## config.mk

```make
export PLATFORM = ihp-sg13g2
export DESIGN_NAME = mem_port_arbiter
export DESIGN_NICKNAME = d
export VERILOG_FILES = /design/src/rtl/mem_arb_pkg.sv /design/src/rtl/mem_arb_id_fifo.sv /design/src/rtl/mem_port_arbiter.sv
export SDC_FILE = /design/constraint.sdc
export NUM_CORES = 1
export LEC_CHECK = 0
export BUFFER_PORTS_ARGS = -buffer_cell sg13g2_buf_2
export CORE_MARGIN = 35
export CORE_UTILIZATION = 32
export DETAILED_ROUTE_END_ITERATION = 16
export PLACE_DENSITY_LB_ADDON = 0.3
export SYNTH_ARGS = -nofsm -noshare
export SYNTH_HDL_FRONTEND = slang
export SYNTH_SLANG_ARGS = --single-unit
export TNS_END_PERCENT = 100
```

## constraint.sdc

```tcl
create_clock -name clk_i -period 1.1 [get_ports clk_i]
set_input_delay 0.22 -clock clk_i [delete_from_list [all_inputs] [get_ports clk_i]]
set_output_delay 0.22 -clock clk_i [all_outputs]
set_load 0.02 [all_outputs]
```

## src/rtl/mem_arb_pkg.sv

```systemverilog
// Shared types and constants for the two-master memory port arbiter.
package mem_arb_pkg;

  localparam int NUM_MASTERS = 2;
  localparam int BE_WIDTH    = 4;   // byte enables at the default 32-bit data width

  typedef logic master_id_t;

endpackage

```

## src/rtl/mem_arb_id_fifo.sv

```systemverilog
// Owner-ID FIFO: remembers which master issued each outstanding request so the
// response can be routed back. Simultaneous push and pop are allowed.
module mem_arb_id_fifo
  import mem_arb_pkg::*;
#(
  parameter int DEPTH = 2
) (
  input  logic       clk_i,
  input  logic       rst_i,
  input  logic       push,
  input  logic       pop,
  input  master_id_t din,
  output master_id_t head,
  output logic       full,
  output logic       empty
);

  localparam int PTR_W = (DEPTH > 1) ? $clog2(DEPTH) : 1;
  localparam int CNT_W = $clog2(DEPTH + 1);

  master_id_t             slots [DEPTH];
  logic       [PTR_W-1:0] rd_ptr, wr_ptr;
  logic       [CNT_W-1:0] cnt;
  logic                   do_push, do_pop;

  function automatic logic [PTR_W-1:0] nxt(input logic [PTR_W-1:0] p);
    return (p == PTR_W'(DEPTH - 1)) ? '0 : p + 1'b1;
  endfunction

  assign empty   = (cnt == '0);
  assign full    = (cnt == CNT_W'(DEPTH));
  assign do_pop  = pop & ~empty;
  // A pop frees the slot being written, so a full FIFO can still accept a push alongside it.
  assign do_push = push & (~full | do_pop);
  assign head    = slots[rd_ptr];

  always_ff @(posedge clk_i) begin
    if (do_push) slots[wr_ptr] <= din;
  end

  always_ff @(posedge clk_i) begin
    if (rst_i) begin
      rd_ptr <= '0;
      wr_ptr <= '0;
      cnt    <= '0;
    end else begin
      if (do_push) wr_ptr <= nxt(wr_ptr);
      if (do_pop)  rd_ptr <= nxt(rd_ptr);
      case ({do_push, do_pop})
        2'b10:   cnt <= cnt + 1'b1;
        2'b01:   cnt <= cnt - 1'b1;
        default: cnt <= cnt;
      endcase
    end
  end

endmodule

```

## src/rtl/mem_port_arbiter.sv

```systemverilog
// Round-robin arbiter sharing one req/gnt/rvalid memory port between two cores,
// routing each response back to the master that issued the request.
module mem_port_arbiter
  import mem_arb_pkg::*;
#(
  parameter int ADDR_WIDTH      = 32,
  parameter int DATA_WIDTH      = 32,
  parameter int MAX_OUTSTANDING = 2
) (
  input  logic                                         clk_i,
  input  logic                                         rst_i,
  input  logic [NUM_MASTERS-1:0]                       m_req_i,
  output logic [NUM_MASTERS-1:0]                       m_gnt_o,
  output logic [NUM_MASTERS-1:0]                       m_rvalid_o,
  input  logic [NUM_MASTERS-1:0]                       m_we_i,
  input  logic [NUM_MASTERS-1:0][DATA_WIDTH/8-1:0]     m_be_i,
  input  logic [NUM_MASTERS-1:0][ADDR_WIDTH-1:0]       m_addr_i,
  input  logic [NUM_MASTERS-1:0][DATA_WIDTH-1:0]       m_wdata_i,
  output logic [DATA_WIDTH-1:0]                        m_rdata_o,
  output logic [NUM_MASTERS-1:0]                       m_err_o,
  output logic                                         s_req_o,
  input  logic                                         s_gnt_i,
  input  logic                                         s_rvalid_i,
  output logic                                         s_we_o,
  output logic [DATA_WIDTH/8-1:0]                      s_be_o,
  output logic [ADDR_WIDTH-1:0]                        s_addr_o,
  output logic [DATA_WIDTH-1:0]                        s_wdata_o,
  input  logic [DATA_WIDTH-1:0]                        s_rdata_i,
  input  logic                                         s_err_i,
  output logic                                         proto_err_o
);

  if (MAX_OUTSTANDING < 1) begin : g_bad_depth
    $error("mem_port_arbiter: MAX_OUTSTANDING must be at least 1");
  end

  master_id_t winner, last_q, lock_id_q, fifo_head;
  logic       lock_q, proto_err_q;
  logic       fifo_full, fifo_empty;
  logic       handshake, rsp;

  always_comb begin
    winner = ~last_q;
    if (lock_q) begin
      winner = lock_id_q;
    end else begin
      case (m_req_i)
        2'b01:   winner = 1'b0;
        2'b10:   winner = 1'b1;
        default: winner = ~last_q;
      endcase
    end
  end

  // A strictly full FIFO blocks new requests even if a response pops this cycle.
  assign s_req_o   = (|m_req_i) & ~fifo_full;
  assign handshake = s_req_o & s_gnt_i;
  assign rsp       = s_rvalid_i & ~fifo_empty;

  assign s_we_o    = m_we_i[winner];
  assign s_be_o    = m_be_i[winner];
  assign s_addr_o  = m_addr_i[winner];
  assign s_wdata_o = m_wdata_i[winner];
  assign m_rdata_o = s_rdata_i;

  always_comb begin
    m_gnt_o            = '0;
    m_gnt_o[winner]    = handshake;
    m_rvalid_o         = '0;
    m_rvalid_o[fifo_head] = rsp;
    m_err_o            = '0;
    m_err_o[fifo_head] = rsp & s_err_i;
  end

  // Lock holds the winner of a pending request so its fields never change
  // under the memory; it drops on handshake or when nobody requests.
  always_ff @(posedge clk_i) begin
    if (rst_i) begin
      last_q      <= 1'b1;
      lock_q      <= 1'b0;
      lock_id_q   <= 1'b0;
      proto_err_q <= 1'b0;
    end else begin
      lock_q    <= s_req_o & ~s_gnt_i;
      lock_id_q <= winner;
      if (handshake) last_q <= winner;
      if (s_rvalid_i && fifo_empty) proto_err_q <= 1'b1;
    end
  end

  assign proto_err_o = proto_err_q;

  mem_arb_id_fifo #(
    .DEPTH (MAX_OUTSTANDING)
  ) u_id_fifo (
    .clk_i (clk_i),
    .rst_i (rst_i),
    .push  (handshake),
    .pop   (s_rvalid_i),
    .din   (winner),
    .head  (fifo_head),
    .full  (fifo_full),
    .empty (fifo_empty)
  );

endmodule

```

==> impl_metrics.tcl, run 1 <==
set metrics [dict create \
    maxCapViolations 0 \
    ys.flop_type "dfrbpq_1" \
    cts-buffers-inserted 3 \
    layout-drive-gt1-share_pct 79.51 \
    worstPathRequired_ns 0.88 \
    yosysSeqAreaShare_pct 18.55 \
    start_util_pct 33.69 \
    r2r-end "u_id_fifo.slots[1]$_DFFE_PP_" \
    diodes 0 \
    insertion_delay_ns 0.17 \
    die_w_um 165.3 \
    area_delta_synth_final_pct 117.7 \
    whs_ns 0.2156 \
    slew_violations 0 \
    drc 0 \
    num-fill-cells 368 \
    failed_checks "negative setup slack" \
    grt_pass1_vias 2188 \
    ir_drop_mv 8.685 \
    metal4_length_um 262 \
    p_leak_uw 0.2372 \
    hold_viol 0 \
    path_cells "buf_8 > nand2b_1 > a21oi_2 > mux2_2 > buf_8 > buf_16 > buf_16 > mux2_2 > buf_8" \
    reg2reg_from "u_id_fifo.cnt[0]$_SDFFE_PP0P_" \
    drt-pass1-iter-count 4 \
    wl_mm 17.69 \
    synth_cells 173 \
    avgViaCountPerCell 5.158 \
    tightest_slew_ns 0.2216 \
    fanout_violations 0 \
    reg2reg_depth 6 \
    yosysTopAreaCellShare_pct 44.35 \
    num_tap_cells 0 \
    rows 24 \
    timing.final.crit_period_ns 1.339 \
    grt_pass1_wl_mm 21.81 \
    synth_most_common_cell "mux2_1" \
    holdPathStages 2 \
    dp_hpwl_mm 14.83 \
    grt_max_degree 9 \
    hold_class "input port to flop" \
    die-area_um2 27320 \
    rrSetupSlack_ns 0.17 \
    place_ws_ns -0.4961 \
    max_freq_ghz 0.7469 \
    path_delay_family "buffers and inverters" \
    clkTransAtPathRegs_ns 0.04 \
    netlist_top_cells_area "mux2_1, dfrbpq_1, buf_16" \
    ioPinCount 286 \
    synth_cell_types 23 \
    nets 583 \
    grt_antenna_before_repair 0 \
    outcome "complete, but fails checks" \
    layout_setup_ws_ns -0.2388 \
    p_per_area_nw_per_um2 408.4 \
    crit_fanout 8 \
    finalClockSkew_ns 0.003201 \
    avgSynthCellArea_um2 16.79 \
    gp_congestion 0.6608 \
    clockBufferDepth 2 \
    wire_per_inst_um 43.67 \
    finalSetupViolCount 70 \
    ant_nets 0 \
    holdCritStartpoint "rst_i" \
    multiInputGateArea_um2 1867 \
    start_kind "input port" \
    syn_area_um2 2905 \
    crit_path_max_incr_delay_ns 0.19 \
    fp.dieH_um 165.3 \
    coreArea_um2 8622 \
    vias 2089 \
    critPathArrivalTime_ns 1.12 \
    yosysTopAreaCell "mux2_1" \
    ys_warn_count 1 \
    overflow 0 \
    drt_iter0_drc 112 \
    htreeDepth 1 \
    clock-root-buffer "buf_4" \
    synth_commonest_cells "mux2_1, buf_1, nor2_1, dfrbpq_1, buf_16" \
    drt-metal2-wl_mm 8.933 \
    portBuffers 221 \
    ys_ff_latch 11 \
    crit_buf_inv 5 \
    slowest_stage "mux2_2" \
    clkSinkCount 11 \
    grt_usage_pct 8.022 \
    area.sequential_um2 544.3 \
    critical_path.most_common_cell "buf_8" \
    cts_tree "built" \
    critPathKind "input port to output port" \
    metal3_length_mm 8.491 \
    critPathCaptureType "output port" \
    worstHoldEndpoint "u_id_fifo.wr_ptr$_SDFFE_PP0P_" \
    slew_headroom_pct 91.16 \
    crit_cells 9 \
    min_period_over_period_pct 121.7 \
    rsz0062_at_grt "true" \
]
## power breakdown
| part | total, uW | internal [uW] | switching [uW] |
|---|---|---|---|
| registers | 615 | 600 | 14.8 |
| logic | 1780 | 1160 | 621 |
| clock network | 191 | 103 | 87.7 |
| total | 2580 | 1860 | 723 |
## registers in the layout, summed over array words and instances (netlist names), named ones only
signal            flops
u_id_fifo.slots       2
proto_err_o           1
u_id_fifo.wr_ptr      1
last_q                1
lock_q                1
u_id_fifo.cnt         2
u_id_fifo.rd_ptr      1
lock_id_q             1
## what timing repair did
action,4_1_cts,5_1_grt
hold buffers,0,0
setup buffers,6,5
resized for setup,105,24
endpoints found under the setup margin,73,73
pin swaps,4,3
## worst max path at each step
stage,from,to
floorplan,m_req_i[0],s_addr_o[0]
detailed placement,m_req_i[0],s_addr_o[1]
CTS,m_req_i[0],s_addr_o[30]
global route,last_q$_SDFFE_PP1P_,s_addr_o[26]
global placement,m_req_i[0],s_wdata_o[20]
finish,m_req_i[0],s_addr_o[27]
## through the flow
| stage | cells | util, % | area, um^2 | power, uW | TNS [ns] |
|---|---|---|---|---|---|
| after CTS | 401 | 70.56 | 6084 | 2475 | -15.33 |
| after floorplan | 183 | - | 3099 | 1426 | 0 |
| final | 405 | 73.36 | 6325 | 2583 | -14.92 |
| after global routing | 405 | 73.36 | 6325 | 2680 | -18.11 |
| after detailed placement | 391 | 56.42 | 4864 | 1814 | -20.37 |
| after global placement | 389 | 56.25 | 4850 | 1794 | -13.50 |
## cell type report
class                      instances  share of cell area [%]
inverter                           2                  0.1721
clock buffer                       3                  0.6885
multi-input combinational        117                   29.52
sequential                        11                   8.606
tie                               11                   1.262
timing repair buffer             260                   59.67
clock inverter                     1                 0.08606
## metal layers
metal	vias up	track usage (%)	part of all wire, %
Metal4	0	0.04968	1.5
Metal2	1010	18.35	51
Metal1	1031	-	-
Metal3	48	14.10	48
Metal5	-	0	0
## worst register-to-register path, stage delays in order (launching register included)
cell	delay [ns]
dfrbpq_2	0.20
nand2b_1	0.09
nand3_1	0.09
buf_4	0.10
buf_1	0.09
nor2_1	0.08
mux2_1	0.17
## cell families (layout without fill, tap and decap cells)
logic type	Yosys count	count (layout)	share of synthesized area (%)
and+or+nand+nor	31	31	8.932
buffers and inverters	44	266	21.36
xor gates and xnor gates	2	2	0.9994
muxes	74	74	46.41
DFF	11	11	18.55
other	1	11	0.2498
AOI/OAI and AO/OA	10	10	3.498
## layout by cell type, fill, tap and decap left out
cell / n
xor2_1: 1
or2_2: 1
buf_1: 19
nor4_1: 1
nand3_1: 1
nor2_2: 2
buf_4: 16
inv_1: 3
or2_1: 1
tiehi: 11
o21ai_1: 5
a21oi_1: 3
and2_1: 5
nand2_1: 1
dfrbpq_2: 3
buf_8: 65
nand2b_1: 3
nor2b_2: 1
a21oi_2: 1
dfrbpq_1: 8
nor2_1: 13
xnor2_1: 1
buf_2: 151
mux2_2: 70
a221oi_1: 1
mux2_1: 4
buf_16: 12
nor2b_1: 2
No activity file was read; power rests on OpenSTA's default activity.
==> inputs of run 2 (changes only) <==
--- a/config.mk
+++ b/config.mk
@@ -12,5 +12,6 @@
 export PLACE_DENSITY_LB_ADDON = 0.3
 export SYNTH_ARGS = -nofsm -noshare
 export SYNTH_HDL_FRONTEND = slang
+export SYNTH_HIERARCHICAL = 1
 export SYNTH_SLANG_ARGS = --single-unit
 export TNS_END_PERCENT = 100
==> impl_metrics.tcl, run 2 <==
set metrics [dict create \
    vias 2236 \
    slew_headroom_pct 94.97 \
    drc 0 \
    wire_per_inst_um 46.12 \
    utilization_pct 71.34 \
    fp.dieH_um 164.4 \
    syn_area_um2 2852 \
    finalSetupViolCount 71 \
    drt_iter0_drc 126 \
    failed_checks "negative setup slack" \
    p_per_area_nw_per_um2 414.9 \
    gp_congestion 0.7106 \
    diodes 0 \
    yosysTopAreaCell "mux2_2" \
    coreArea_um2 8535 \
    wl_mm 19.19 \
    grt_pass1_vias 2169 \
    critPathKind "flop to output port" \
    ys.flop_type "dfrbpq_1" \
    start_kind "flop" \
    largestRegisters "u_id_fifo/cnt: 2 flops, u_id_fifo/slots: 2 flops" \
    clock-root-buffer "buf_4" \
    start_util_pct 33.42 \
    mostFrequentLayoutCells "buf_2, mux2_2, buf_8" \
    overflow 0 \
    outcome "complete, but fails checks" \
    worstPathRequired_ns 0.88 \
    area_delta_synth_final_pct 113.5 \
    dp_hpwl_mm 15.46 \
    tightest_slew_ns 0.1262 \
    rows 24 \
    slew_violations 0 \
    finalClockSkew_ns 0.0001678 \
    cts_tree "built" \
    critPathCaptureType "output port" \
    p_leak_uw 0.2364 \
    rsz0062_at_grt "true" \
    num_tap_cells 0 \
    avgViaCountPerCell 5.375 \
    timing.final.crit_period_ns 1.354 \
    maxCapViolations 0 \
    yosysTopAreaCellShare_pct 34.99 \
    synth_cells 176 \
    synth_cell_types 24 \
    netlist_top_cells_area "mux2_2, dfrbpq_1, mux2_1" \
    num-fill-cells 373 \
    clkTransAtPathRegs_ns 0.04 \
    min_period_over_period_pct 123.1 \
    synth_most_common_cell "mux2_2" \
    die_w_um 164.4 \
    ant_nets 0 \
    fanout_violations 0 \
    layout-drive-gt1-share_pct 74.76 \
    layout_setup_ws_ns -0.2536 \
    ys_warn_count 4 \
    ys_ff_latch 11 \
    mostFrequentLayoutCell "buf_2" \
    cts_hold_buf 0 \
    avgSynthCellArea_um2 16.21 \
    portBuffers 221 \
    finalSetupTns_ns -14.42 \
    hold_viol 0 \
    clockBufferDepth 2 \
    ir_drop_mv 4.844 \
    drt-pass1-iter-count 4 \
    crit_fanout 8 \
    grt_antenna_before_repair 0 \
    die-area_um2 27030 \
    synth_commonest_cells "mux2_2, buf_1, mux2_1, dfrbpq_1, nor2_1" \
    grt_pass1_wl_mm 22.95 \
    critPathArrivalTime_ns 1.13 \
    cts-buffers-inserted 3 \
    grt_usage_pct 8.406 \
    clkSinkCount 11 \
    whs_ns 0.1796 \
    hold_class "input port to flop" \
    grt_max_degree 9 \
    htreeDepth 1 \
    insertion_delay_ns 0.17 \
    nets 594 \
    ioPinCount 286 \
    yosysSeqAreaShare_pct 18.89 \
    max_freq_ghz 0.7388 \
]
-- run 2: changes by cell type in the layout (fill, tap and decap cells not counted), sizes merged, moves of 3 or more --
cell	previous run	this run
a21o	0	3
a21oi	4	8
buf	263	269
inv	3	8
nor2	15	11
-- run 2: cells by family (layout without fill, tap and decap cells) --
group / Yosys count / after routing / share of synthesized area (%)
compound gates: 15 / 15 / 5.598
buf+inv: 46 / 277 / 15.97
mux: 73 / 73 / 49.62
simple gates: 27 / 27 / 8.397
other cells: 2 / 11 / 0.5089
xor+xnor: 2 / 2 / 1.018
flops: 11 / 11 / 18.89
-- run 2: worst paths after layout --
check | start | end | slack [ns] | depth (start not counted)
setup / recovery | last_q$_SDFFE_PP1P_ | s_wdata_o[4] | -0.25 | 7
setup reg to reg | u_id_fifo/cnt[0]$_SDFFE_PP0P_ | u_id_fifo/cnt[1]$_SDFFE_PP0P_ | 0.07 | 9
hold reg to reg | proto_err_o$_SDFFE_PP0P_ | proto_err_o$_SDFFE_PP0P_ | 0.29 | 2
hold / removal | s_gnt_i | lock_q$_SDFF_PP0_ | 0.18 | 2
-- run 2: final cells by class --
cell class,instances,area [um^2],area share (%)
clock inverter,1,5.443,0.08939
tie,11,79.83,1.311
multi-input combinational,117,1871,30.72
sequential,11,544.3,8.939
timing repair buffer,266,3480,57.15
inverter,7,65.32,1.073
clock buffer,3,43.55,0.7151
-- run 2: what timing repair did --
| action | CTS | global route |
|---|---|---|
| pin swaps | 3 | 4 |
| setup buffers | 8 | 9 |
| cloned | 0 | 0 |
| gates resized for setup | 78 | 22 |
| setup endpoints to repair | 74 | 75 |
-- run 2: where the power goes --
group | total [uW] | switching [uW] | internal (uW)
combinational | 1720 | 655 | 1070
sequential | 620 | 16.0 | 604
clock | 185 | 81.9 | 103
-- run 2: layer usage --
| layer | vias up | GRT usage [%] | wire length [um] |
|---|---|---|---|
| Metal4 | 0 | 0.06670 | 449 |
| Metal5 | - | 0 | 0 |
| Metal1 | 1058 | - | - |
| Metal2 | 1094 | 19.11 | 9300 |
| Metal3 | 84 | 14.86 | 9437 |
-- run 2: per-stage QoR --
stage	setup WS, ns	cells	power [uW]	area (um^2)
CTS	-0.2299	408	2406	5853
finish	-0.2536	416	2526	6089
detailed placement	-0.1805	396	1854	4890
global placement	-0.1712	396	1841	4890
floorplan	0.05135	185	1371	2919
global route	-0.3116	416	2618	6089
-- run 2: critical path, stage by stage (launching register included) --
cell      delay, ns
dfrbpq_2       0.19
inv_2          0.03
o21ai_1        0.04
a21o_2         0.18
inv_8          0.06
buf_4          0.14
mux2_2         0.20
buf_2          0.11
